--- src/rtl/piso_tx.sv ---
// Parallel-in/serial-out transmitter: loads a WIDTH-bit word and shifts it out MSB-first.
// Optional even-parity trailer bit is enabled by defining PISO_PARITY_EN.
module piso_tx #(
    parameter int WIDTH = 4
) (
    input  logic             clk,
    input  logic             reset,
    input  logic             pl,
    input  logic [WIDTH-1:0] di,
    input  logic             en,
    output logic             ready,
    output logic             sdo,
    output logic             frame,
    output logic             done
);

    localparam int CNT_W = $clog2(WIDTH + 1);
    localparam logic [CNT_W-1:0] LAST_CNT = CNT_W'(WIDTH - 1);

`ifdef PISO_PARITY_EN
    typedef enum logic [1:0] {
        S_IDLE  = 2'd0,
        S_SHIFT = 2'd1,
        S_PAR   = 2'd2
    } state_t;
`else
    typedef enum logic [1:0] {
        S_IDLE  = 2'd0,
        S_SHIFT = 2'd1
    } state_t;
`endif

    state_t           state_q, state_d;
    logic [WIDTH-1:0] sh_q, sh_d;
    logic [CNT_W-1:0] cnt_q, cnt_d;
    logic             done_q, done_d;
    logic             last_bit_s;
    logic             final_s;
`ifdef PISO_PARITY_EN
    logic             par_q, par_d;
`endif

    assign last_bit_s = (state_q == S_SHIFT) && (cnt_q == LAST_CNT);

    // The final bit of a word is the parity bit when present, else the last data bit.
`ifdef PISO_PARITY_EN
    assign final_s = (state_q == S_PAR);
`else
    assign final_s = last_bit_s;
`endif

    // Combinational ready lets a new word follow the final bit with no idle gap.
    assign ready = reset & ((state_q == S_IDLE) | (final_s & en));
    assign done  = done_q;

    // Next-state and datapath update.
    always_comb begin
        state_d = state_q;
        sh_d    = sh_q;
        cnt_d   = cnt_q;
        done_d  = 1'b0;
`ifdef PISO_PARITY_EN
        par_d   = par_q;
`endif
        case (state_q)
            S_IDLE: begin
                if (pl) begin
                    state_d = S_SHIFT;
                    sh_d    = di;
                    cnt_d   = '0;
`ifdef PISO_PARITY_EN
                    par_d   = 1'b0;
`endif
                end else begin
                    state_d = S_IDLE;
                end
            end
            S_SHIFT: begin
                if (en) begin
                    sh_d  = {sh_q[WIDTH-2:0], 1'b0};
                    cnt_d = cnt_q + CNT_W'(1);
`ifdef PISO_PARITY_EN
                    par_d = par_q ^ sh_q[WIDTH-1];
                    if (last_bit_s) begin
                        state_d = S_PAR;
                    end else begin
                        state_d = S_SHIFT;
                    end
`else
                    if (last_bit_s) begin
                        done_d = 1'b1;
                        if (pl) begin
                            state_d = S_SHIFT;
                            sh_d    = di;
                            cnt_d   = '0;
                        end else begin
                            state_d = S_IDLE;
                        end
                    end else begin
                        state_d = S_SHIFT;
                    end
`endif
                end else begin
                    state_d = S_SHIFT;
                end
            end
`ifdef PISO_PARITY_EN
            S_PAR: begin
                if (en) begin
                    done_d = 1'b1;
                    if (pl) begin
                        state_d = S_SHIFT;
                        sh_d    = di;
                        cnt_d   = '0;
                        par_d   = 1'b0;
                    end else begin
                        state_d = S_IDLE;
                    end
                end else begin
                    state_d = S_PAR;
                end
            end
`endif
            default: begin
                state_d = S_IDLE;
                sh_d    = '0;
                cnt_d   = '0;
            end
        endcase
    end

    // State registers with synchronous active-low reset; reset wins over a load.
    always_ff @(posedge clk) begin
        if (!reset) begin
            state_q <= S_IDLE;
            sh_q    <= '0;
            cnt_q   <= '0;
            done_q  <= 1'b0;
`ifdef PISO_PARITY_EN
            par_q   <= 1'b0;
`endif
        end else begin
            state_q <= state_d;
            sh_q    <= sh_d;
            cnt_q   <= cnt_d;
            done_q  <= done_d;
`ifdef PISO_PARITY_EN
            par_q   <= par_d;
`endif
        end
    end

    // Serial output and frame qualifier decoded from the registered state.
    always_comb begin
        sdo   = 1'b0;
        frame = 1'b0;
        case (state_q)
            S_SHIFT: begin
                sdo   = sh_q[WIDTH-1];
                frame = 1'b1;
            end
`ifdef PISO_PARITY_EN
            S_PAR: begin
                sdo   = par_q;
                frame = 1'b1;
            end
`endif
            default: begin
                sdo   = 1'b0;
                frame = 1'b0;
            end
        endcase
    end

endmodule

--- config.mk ---
export PLATFORM = asap7
export DESIGN_NAME = piso_tx
export DESIGN_NICKNAME = d
export VERILOG_FILES = /design/src/rtl/piso_tx.sv
export SDC_FILE = /design/constraint.sdc
export NUM_CORES = 1
export LEC_CHECK = 0
export BUFFER_PORTS_ARGS = -buffer_cell BUFx2_ASAP7_75t_R
export CORE_AREA = 1 1 5.1 5.3
export CORNER = BC
export CTS_BUF_LIST = BUFx4_ASAP7_75t_R
export DETAILED_ROUTE_END_ITERATION = 8
export DIE_AREA = 0 0 6.1 6.3
export PLACE_DENSITY = 0.66
export SLEW_MARGIN = 5
export SYNTH_ARGS = -nofsm -noshare
export SYNTH_HDL_FRONTEND = slang
export SYNTH_SLANG_ARGS = --single-unit
--- constraint.sdc ---
# times in ps, capacitances in fF
create_clock -name clk -period 360 [get_ports clk]
set_clock_uncertainty 10 [all_clocks]
set_input_delay 72 -clock clk [delete_from_list [all_inputs] [get_ports clk]]
set_output_delay 72 -clock clk [all_outputs]
set_load 3 [all_outputs]
# Word-level counts from Yosys, hierarchy flattened
# Index checks and enable logic that the tools add are counted.
# word_totals
regBits	10
wordCells	33
# op_classes
n_addsub	1
n_eq_ne	4
muxes	17
n_bitwise	3
reduce_logical	4
# ops
operator	n
4-bit 2-to-1 mux	4
3-bit 2-to-1 mux	4
4-bit one-hot mux with 2 select lines	1
3-bit one-hot mux with 2 select lines	1
1-bit 2-to-1 mux	4
2-bit 2-to-1 mux	2
2-bit != test (second input constant)	2
2-bit one-hot mux with 2 select lines	1
3-bit by 1-bit adder with 3-bit output (second input constant)	1
3-bit by 2-bit == test with 1-bit output (second input constant)	1
3-bit AND reduction	1
1-bit AND	2
2-bit by 1-bit == test with 1-bit output (second input constant)	1
2-bit logical NOT	1
2-bit AND reduction	1
1-bit logical AND	1
1-bit bitwise OR	1

# Logic depth before layout (Yosys ltp)
# Gate-level depths: netlist of the first run.
# depth
word_depth	5
depth_mapped	5

# Worst setup path after synthesis of the first run
# OpenSTA, ideal clock, no wires.
# synth_timing
path_type	in2out
start	input reset
end	output ready
arrival_ps	107.4
slack_ps	170.6
cell_stages	2
n_path_buf	0
cell_sequence	INVx1 > NOR2x1
# synth_via
elab_chain_cells	1
# synth_lines
item	line	rtl
start, declared	7	input logic reset,
1-bit AND	53	assign ready = reset & ((state_q == S_IDLE) | (final_s & en));
end, declared	11	output logic ready,
# No other way between the ends.

# Worst setup path after layout of the first run
# layout_timing
start	register cnt_q[0]
end	output ready
# layout_via
elab_chain_cells	5
# layout_lines
item	line	rtl
start, declared	35	logic [CNT_W-1:0] cnt_q, cnt_d;
start signal, assigned	145	cnt_q <= cnt_d;
3-bit by 2-bit == test with 1-bit output	43	assign last_bit_s = (state_q == S_SHIFT) && (cnt_q == LAST_CNT);
1-bit logical AND	43	
1-bit AND	53	
1-bit bitwise OR	53	
1-bit AND	53	
# No other way between the ends.

==> results of run 1 <==
## final timing paths
kind	end	slack, ps	depth (start not counted)
max	ready	114	5
min	sh_q[1]$_SDFFE_PN0P_	33	1
min reg2reg	sh_q[1]$_SDFFE_PN0P_	33	1
max reg2reg	sh_q[0]$_SDFFE_PN0P_	187	4
## placed cells by master, fill, tap and decap left out, types with 3 or more instances in the layout
master,instances
AOI221x1,3
OA21x2,7
INVx1,4
DFFHQNx1,9
AOI21x1,4
AND2x2,3
NAND2x1,3
NOR2x1,3
BUFx4,4
BUFx2,11
## layout make-up
class	count	share of cell area (%)
Sequential cell	9	29.80
Multi-Input combinational cell	35	43.87
Timing Repair Buffer	11	9.106
Clock buffer	4	4.636
Inverter	5	2.649
Tap cell	30	9.934
## report_power, final
part	internal (mW)	switching (mW)	leakage, nW
Sequential	0.0406	0.00303	1.46
Clock	0.0263	0.0132	0.304
Combinational	0.00783	0.00832	2.83
Total	0.0747	0.0245	4.60
## cells by family after synthesis
kind of cell	after synthesis	share of synthesized area, %
AO/OA/AOI/OAI	18	31.39
buffers and inverters	7	7.484
flip-flops	9	37.42
AND/OR/NAND/NOR	17	23.70
## registers in the layout, indices dropped and copies added (netlist names)
register	cells
cnt_q	3
done	1
sh_q	4
state_q	1
## layer usage
layer / global-route usage, % / share of wire, %
M4: 3.326 / 9.0
M6: 0 / 0
M2: 8.462 / 40
M3: 6.998 / 45
M5: 2.176 / 4.5
M7: 0 / 0
## cells in the mapped netlist (2+ instances only)
library cell,count,area (sq um)
DFFHQNx1,9,2.624
OA21x2,7,0.7144
AOI21x1,4,0.4666
INVx1,4,0.1750
AND2x2,3,0.2624
AOI221x1,3,0.6124
NAND2x1,3,0.2624
NOR2x1,3,0.2624
AND4x1,2,0.2041
AO21x1,2,0.1750
BUFx6f,2,0.2916
NOR2x2,2,0.2916
OR3x1,2,0.1750
## worst max-delay path: stages (launching register included)
cell and delay, ps:
DFFHQNx1 50, NOR2x2 16, AND2x2 20, AOI21x1 12, NOR2x1 10, BUFx2 19
## per-stage QoR
stage | power, mW | std cells | hold WS, ps | util (%) | setup WS [ps]
after floorplan | 0.05767 | 51 | 30.35 | - | 170.6
after global placement | 0.06081 | 90 | 32.41 | 51.20 | 136.5
after detailed placement | 0.06083 | 90 | 32.55 | 51.20 | 135.4
after CTS | 0.09984 | 94 | 33.17 | 53.69 | 114.1
after global routing | 0.1023 | 94 | 34.96 | 53.69 | 109.4
final | 0.09925 | 94 | 32.98 | 53.69 | 114.2
==> key figures, run 1 <==
Status
  – Outcome: finished clean

Route
  – Final WL: 111 microns
  – Drt initial violations: 6
  – Vias per Instance: 5.096
  – Via count: 479
  – Post-route ant nets: 0
  – Avg WL per Cell: 1.181 microns
  – Routed M4 length: 10 microns
  – Post-route DRC violation count: 0
  – TritonRoute pass-1 iters: 2
  – M2 WL: 44 microns
  – DR WL M3: 50 microns

Critical path
  – Crit path max fanout: 4
  – Critical path class: reg2out
  – CP Launch Point: cnt_q[0]$_SDFFE_PN0P_
  – Critical path arrival: 164 ps
  – Reg-to-Reg Start: state_q[0]$_SDFF_PN0_
  – Critical Path Start Type: flop
  – CP Capture Type: output port
  – CP Data Required Time: 278 ps

Global route
  – Vias in the first global route: 498
  – Total GRT Usage: 4.180%
  – GRT overflow: 0
  – First-pass GRT wire length: 196 microns
  – Pin count of the biggest net entering global routing: 11

Pwr
  – P per Cell Area: 11270 nW/um^2
  – Static leakage: 4.595 nW
  – Maximum vdd drop: 0.002584 V

Clock tree
  – Post_cts resized: 0
  – CTS sink count: 9
  – CTS Buf Count: 3
  – Clock Latency Late Sink: 35 ps
  – Max H-tree Level: 1
  – CTS tree: built
  – Setup bufs post-CTS: 0
  – Clock transition at path regs: 10 ps
  – Hold-fix buffers, CTS: 0
  – Clock buffer depth: 2
  – Clk Tree Root Cell: BUFx4

Floorplan
  – Chip Width: 6.100 microns
  – Num ports: 12
  – Initial core utilization: 42.76%
  – Full die area: 38.43 sq um
  – Core area: 16.40 sq um
  – Die Span Y: 6.300 microns
  – Std cell rows: 15

Synth
  – Post-synthesis instance total: 51
  – Synth async-reset ratio: 0%
  – Avg Cell Area, Syn: 0.1375 sq um
  – Mapped Nets: 59
  – Yosys reg bits: 9
  – Post-synthesis sequential area ratio: 37.42%
  – Warnings from Yosys: 1
  – Mapped Area: 7.013 sq um
  – Leading register cell type out of synthesis: DFFHQNx1
  – Synth cell types: 18

Place
  – Placement Cell Area: 8.398 sq um
  – DP HPWL: 86.50 microns
  – GP Congestion: 0.4671
  – IO buf count: 11

Timing
  – Fin crit period: 245.8 ps
  – Worst rel slew slack: 75.11%
  – TNS Setup: 0 ps
  – Achievable Freq: 4068 MHz
  – RSZ-0062 raised after global routing: false
  – Worst-margin pin slew: 79.66 ps
  – Final setup vio count: 0
  – Max-slew violation count: 0
  – Fin. Hold Viols: 0
  – Part of the cycle the worst path needs: 68.29%

Worst hold path
  – Hold crit path type: reg2reg
  – Worst Min Path Start: sh_q[1]$_SDFFE_PN0P_

Finish
  – Fraction of layout instances using a drive strength above 1: 46.88%
  – Nets: 73
  – FF/Latch Area: 2.624 sq um
  – Area Growth Syn to Fin: 25.57%
  – Fillers: 97
  – Multi-input gate area: 3.864 sq um
  – # diodes: 0
  – Final Cell Area: 8.806 sq um

Job
  – Max cap viols: 0
No activity file was read; power rests on OpenSTA's default activity.
==> inputs of run 2 (changes only) <==
Settings changed: PLACE_DENSITY 0.66 to 0.69.
Clock period 360 ps to 225 ps, I/O delays scaled along.
==> run 2 against run 1 <==
  * Die area unchanged
  * Via count increased by 1.5%
  * Global-route usage is 0.15 points higher
  * Count of clock-buffer cells in the layout is the same
  * Sequential power up 60%
  * Non-clock buffer count stayed put
  * Clock power rose by 62%
  * Largest cell class unchanged
  * Largest power group unchanged
==> key figures, run 2 (synthesis results as in run 1) <==
Finish
  – Finished Core Util: 53.69% (unchanged)
  – Max reg flops: 4 (unchanged)
  – Area Growth Syn to Fin: 25.57% (unchanged)
  – Largest regs: sh_q (4), cnt_q (3)
  – Most flop-heavy register: sh_q
  – Fraction of layout instances using a drive strength above 1: 46.88% (unchanged)
  – Most common cell after layout, fill and taps aside: BUFx2
  – # diodes: 0 (unchanged)
  – Nets: 73 (unchanged)
  – Commonest non-fill, non-tap cells in the layout: BUFx2 (11), DFFHQNx1 (9), OA21x2 (7)

Route
  – DR WL M3: 51 microns (+2.0%)
  – Final WL: 115 microns (+3.6%)
  – Via count: 486 (+1.5%)
  – Routed M4 length: 9 microns (-10%)
  – Post-route DRC violation count: 0 (unchanged)
  – TritonRoute pass-1 iters: 1 (-1)
  – Avg WL per Cell: 1.223 microns (+3.6%)
  – Vias per Instance: 5.170 (+1.5%)
  – Drt initial violations: 0 (-6)
  – Post-route ant nets: 0 (unchanged)
  – M2 WL: 41 microns (-6.8%)

Floorplan
  – Die Span Y: 6.300 microns (unchanged)
  – Initial core utilization: 42.76% (unchanged)
  – Num ports: 12 (unchanged)
  – Chip Width: 6.100 microns (unchanged)
  – Std cell rows: 15 (unchanged)
  – Core area: 16.40 sq um (unchanged)
  – Full die area: 38.43 sq um (unchanged)

Timing
  – Final setup vio count: 0 (unchanged)
  – Achievable Freq: 4625 MHz
  – Worst setup margin: 8.780 ps (-105.4 ps)
  – Worst rel slew slack: 75.66% (+0.56 points)
  – Fin. Hold Viols: 0 (unchanged)
  – RSZ-0062 raised after global routing: false
  – Worst-margin pin slew: 77.88 ps (-1.778 ps)
  – Part of the cycle the worst path needs: 96.10%
  – Fin crit period: 216.2 ps
  – Max-slew violation count: 0 (unchanged)
  – TNS Setup: 0 ps (unchanged)

Critical path
  – CP max stage cell: DFFHQNx1
  – CP Capture Type: output port
  – R2r setup slk: 54 ps (-133 ps)
  – Crit path cell chain: NOR2x2 > AND2x2 > AOI21x1 > NOR2x1 > BUFx2
  – CP Data Required Time: 170 ps (-108 ps)
  – Critical path arrival: 161 ps (-3 ps)
  – Bufs and invs on worst path: 1 (unchanged)
  – Critical Path Start Type: flop
  – Crit-path leading delay family: flip-flops
  – Critical path class: reg2out
  – CP max stage delay: 50 ps (about the same)
  – Crit path max fanout: 4 (unchanged)

Clock tree
  – Clk Tree Root Cell: BUFx4
  – Clock buffer depth: 2 (unchanged)
  – Setup bufs post-CTS: 0 (unchanged)
  – Post_cts resized: 0 (unchanged)
  – Clock Latency Late Sink: 35 ps (about the same)
  – Clock transition at path regs: 11 ps (about the same)
  – CTS tree: built
  – CTS Buf Count: 3 (unchanged)
  – Hold-fix buffers, CTS: 0 (unchanged)
  – CTS sink count: 9 (unchanged)
  – Max H-tree Level: 1 (unchanged)

Place
  – GP Congestion: 0.4601 (-1.5%)
  – Placement Setup Slack: 46.79 ps (-88.60 ps)
  – DP HPWL: 92.80 microns (+7.3%)
  – IO buf count: 11 (unchanged)

Global route
  – Vias in the first global route: 491 (-1.4%)
  – First-pass GRT wire length: 193 microns (-1.5%)
  – Total GRT Usage: 4.334% (+0.15 points)
  – Pin count of the biggest net entering global routing: 11 (unchanged)
  – GRT overflow: 0 (unchanged)

Pwr
  – P per Cell Area: 18140 nW/um^2 (+61%)
  – Maximum vdd drop: 0.004259 V (+65%)
  – Static leakage: 4.595 nW (unchanged)

Worst hold path
  – Hold crit path type: in2reg

Job
  – Max cap viols: 0 (unchanged)

Status
  – Outcome: finished clean
run 2: cell counts in the layout (fill, tap and decap cells not counted):
Identical to the previous run, type by type.
run 2: final timing paths:
check,start,end,cells after the start
setup / recovery,cnt_q[0]$_SDFFE_PN0P_,ready,5
hold / removal,reset,cnt_q[2]$_SDFFE_PN0P_,2
setup reg to reg,state_q[0]$_SDFF_PN0_,sh_q[0]$_SDFFE_PN0P_,4
hold reg to reg,sh_q[2]$_SDFFE_PN0P_,sh_q[2]$_SDFFE_PN0P_,1
run 2: where the power goes:
group | total [mW] | switching (mW) | internal [mW]
Clock | 0.0641 | 0.0220 | 0.0421
Combinational | 0.0259 | 0.0134 | 0.0125
Sequential | 0.0697 | 0.00478 | 0.0649
run 2: area by class of cell:
type,count,area [sq um]
clock buffers,4,0.4082
fillers,100,7.596
inverters,5,0.2333
multi-input cells,35,3.864
flip-flops and latches,9,2.624
well taps,30,0.8748
repair buffers,11,0.8019
run 2: per-stage QoR:
| step | std cells | area, sq um | hold slack, ps | power (mW) |
|---|---|---|---|---|
| finish | 94 | 8.806 | 17.42 | 0.1598 |
| global route | 94 | 8.806 | 17.06 | 0.1649 |
| CTS | 94 | 8.806 | 17.19 | 0.1607 |
| floorplan | 51 | 7.013 | 30.35 | 0.09227 |
| detailed placement | 90 | 8.398 | 32.44 | 0.09744 |
| global placement | 90 | 8.398 | 31.86 | 0.09722 |
run 2: routing by layer:
metal,track usage (%),up-vias,share of wire (%)
M5,4.353,0,10
M3,7.242,23,44
M2,7.835,247,36
M7,0,-,0
M1,-,203,-
M4,2.294,13,7.8
M6,0,0,0
run 2: worst reg2reg max path, delay by kind of cell, from the launching register on:
kind	cells	stage delay [ps]
flops	1	68
compound gates	2	41
simple gates	2	44
==> inputs of run 3 (changes only) <==
Settings changed: CORE_AREA 1 1 5.1 5.3 to unset, CORE_MARGIN set to 1, CORE_UTILIZATION set to 35, DIE_AREA 0 0 6.1 6.3 to unset, PLACE_DENSITY 0.69 to unset.
==> run 3 against run 2 <==
  * First-iteration DRC count grew 1
  * Flip-flop and latch count is the same
  * Largest power group unchanged
  * Routed wire length grew 0.87%
  * Largest cell class unchanged
==> key figures, run 3 (synthesis results as in run 1) <==
Route
  – Post-route ant nets: 0 (unchanged)
  – M2 WL: 43 microns (+4.9%)
  – DR WL M3: 52 microns (+2.0%)
  – Via count: 467 (-3.9%)
  – Avg WL per Cell: 1.208 microns (-1.2%)
  – Vias per Instance: 4.865 (-5.9%)
  – Final WL: 116 microns (+0.87%)
  – Drt initial violations: 1 (+1)
  – Routed M4 length: 12 microns (+33%)
  – Post-route DRC violation count: 0 (unchanged)
  – TritonRoute pass-1 iters: 2 (+1)

Finish
  – # diodes: 0 (unchanged)
  – Nets: 73 (unchanged)
  – Most common cell after layout, fill and taps aside: BUFx2
  – Fraction of layout instances using a drive strength above 1: 46.88% (unchanged)
  – Max reg flops: 4 (unchanged)
  – Area Growth Syn to Fin: 26.40%
  – Largest regs: sh_q (4), cnt_q (3)
  – Commonest non-fill, non-tap cells in the layout: BUFx2 (11), DFFHQNx1 (9), OA21x2 (7)
  – Most flop-heavy register: sh_q

Clock tree
  – Clock buffer depth: 2 (unchanged)
  – Setup bufs post-CTS: 0 (unchanged)
  – Clk Tree Root Cell: BUFx4
  – Hold-fix buffers, CTS: 0 (unchanged)
  – Max H-tree Level: 1 (unchanged)
  – CTS sink count: 9 (unchanged)
  – Clock transition at path regs: 11 ps (about the same)
  – Post_cts resized: 0 (unchanged)
  – CTS tree: built
  – CTS Buf Count: 3 (unchanged)
  – Clock Latency Late Sink: 35 ps (about the same)

Timing
  – Fin. Hold Viols: 0 (unchanged)
  – Fin crit period: 217.0 ps (+0.7901 ps)
  – RSZ-0062 raised after global routing: false
  – Part of the cycle the worst path needs: 96.45% (+0.35 points)
  – Worst rel slew slack: 75.54% (-0.12 points)
  – Final setup vio count: 0 (unchanged)
  – Achievable Freq: 4608 MHz (-0.36%)
  – Worst hold slack: 17.22 ps (-0.1953 ps)
  – TNS Setup: 0 ps (unchanged)
  – Max-slew violation count: 0 (unchanged)
  – Worst-margin pin slew: 78.27 ps (+0.3864 ps)

Floorplan
  – Die Span Y: 6.476 microns (+2.8%)
  – Std cell rows: 16 (+1)
  – Chip Width: 6.476 microns (+6.2%)
  – Initial core utilization: 36.66% (-6.1 points)
  – Full die area: 41.94 sq um (+9.1%)
  – Core area: 19.13 sq um (+17%)
  – Num ports: 12 (unchanged)

Pwr
  – Sw Ratio: 25.22% (+0.063 points)
  – Static leakage: 4.595 nW (unchanged)
  – Clock network power share: 40.1% (about the same)
  – Maximum vdd drop: 0.005677 V (+33%)
  – Seq pwr share: 43.6% (about the same)
  – NetSw: 0.04033 mW (+0.33%)
  – Gate power share: 16.3% (about the same)
  – Internal power: 0.1196 mW (about the same)
  – P per Cell Area: 18040 nW/um^2 (-0.57%)

Global route
  – Pin count of the biggest net entering global routing: 11 (unchanged)
  – GRT overflow: 0 (unchanged)
  – Total GRT Usage: 3.962% (-0.37 points)
  – Vias in the first global route: 485 (-1.2%)
  – First-pass GRT wire length: 196 microns (+1.6%)

Critical path
  – Critical path arrival: 162 ps (about the same)
  – Crit-path leading delay family: flip-flops
  – CP Data Required Time: 170 ps (about the same)
  – Critical path class: reg2out
  – R2r setup slk: 55 ps (about the same)
  – Crit path max fanout: 4 (unchanged)
  – Bufs and invs on worst path: 1 (unchanged)
  – CP max stage cell: DFFHQNx1
  – Critical Path Start Type: flop
  – CP max stage delay: 50 ps (about the same)
  – CP Capture Type: output port
  – Reg-to-Reg Start: state_q[0]$_SDFF_PN0_
  – R2R depth: 4 (unchanged)
  – Reg2reg end: sh_q[0]$_SDFFE_PN0P_
  – Crit path cell chain: NOR2x2 > AND2x2 > AOI21x1 > NOR2x1 > BUFx2

Place
  – GP Congestion: 0.4639 (+0.83%)
  – IO buf count: 11 (unchanged)
  – DP HPWL: 89.10 microns (-4.0%)

Worst hold path
  – Hold depth: 2 (unchanged)
  – Worst Min Path Start: reset
  – Hold Path End: cnt_q[2]$_SDFFE_PN0P_
  – Hold crit path type: in2reg

Status
  – Outcome: finished clean

Job
  – Max cap viols: 0 (unchanged)
## run 3: cell counts in the layout (fill, tap and decap cells not counted)
No cell type changed its count.
## run 3: layout make-up
class / count / area (sq um)
Multi-Input combinational cell: 35 / 3.864
Tap cell: 32 / 0.9331
Fill cell: 106 / 10.26
Inverter: 5 / 0.2333
Clock buffer: 4 / 0.4082
Sequential cell: 9 / 2.624
Timing Repair Buffer: 11 / 0.8019
## run 3: how the worst max path moves through the flow
stage,from,end,slack [ps],cells past startpoint
floorplan,cnt_q[0]$_SDFFE_PN0P_,ready,64,4
global placement,cnt_q[0]$_SDFFE_PN0P_,ready,48,5
detailed placement,cnt_q[0]$_SDFFE_PN0P_,ready,47,5
CTS,cnt_q[0]$_SDFFE_PN0P_,ready,8,5
global route,cnt_q[0]$_SDFFE_PN0P_,ready,2,5
finish,cnt_q[0]$_SDFFE_PN0P_,ready,8,5
## run 3: stage by stage
| step | std cells | utilization, % | area, sq um | power, mW | setup WS [ps] |
|---|---|---|---|---|---|
| final | 96 | 46.34 | 8.865 | 0.1599 | 7.990 |
| after detailed placement | 92 | 44.21 | 8.456 | 0.09735 | 46.84 |
| after global placement | 92 | 44.21 | 8.456 | 0.09740 | 47.94 |
| after CTS | 96 | 46.34 | 8.865 | 0.1609 | 7.918 |
| after floorplan | 51 | - | 7.013 | 0.09227 | 63.62 |
| after global routing | 96 | 46.34 | 8.865 | 0.1649 | 2.028 |
## run 3: power by group through the flow
stage	clock (mW)	sequential [mW]	combinational, mW
2_1_floorplan	0	0.0693	0.0229
3_3_place_gp	0	0.0714	0.0260
3_5_place_dp	0	0.0713	0.0260
4_1_cts	0.0650	0.0697	0.0261
5_1_grt	0.0678	0.0700	0.0271
6_report	0.0642	0.0697	0.0260
## run 3: worst reg2reg max path: stages (launching register included)
cell,delay (ps)
DFFHQNx1,69
NOR2x2,21
AOI21x1,25
AND3x1,23
OA21x2,16
## run 3: routing by layer
metal / vias up / share of wire (%) / global-route usage (%)
M4: 9 / 10 / 3.800
M5: 0 / 5.2 / 2.561
M7: - / 0 / 0
M1: 203 / - / -
M3: 21 / 45 / 6.662
M6: 0 / 0 / 0
M2: 234 / 37 / 6.906
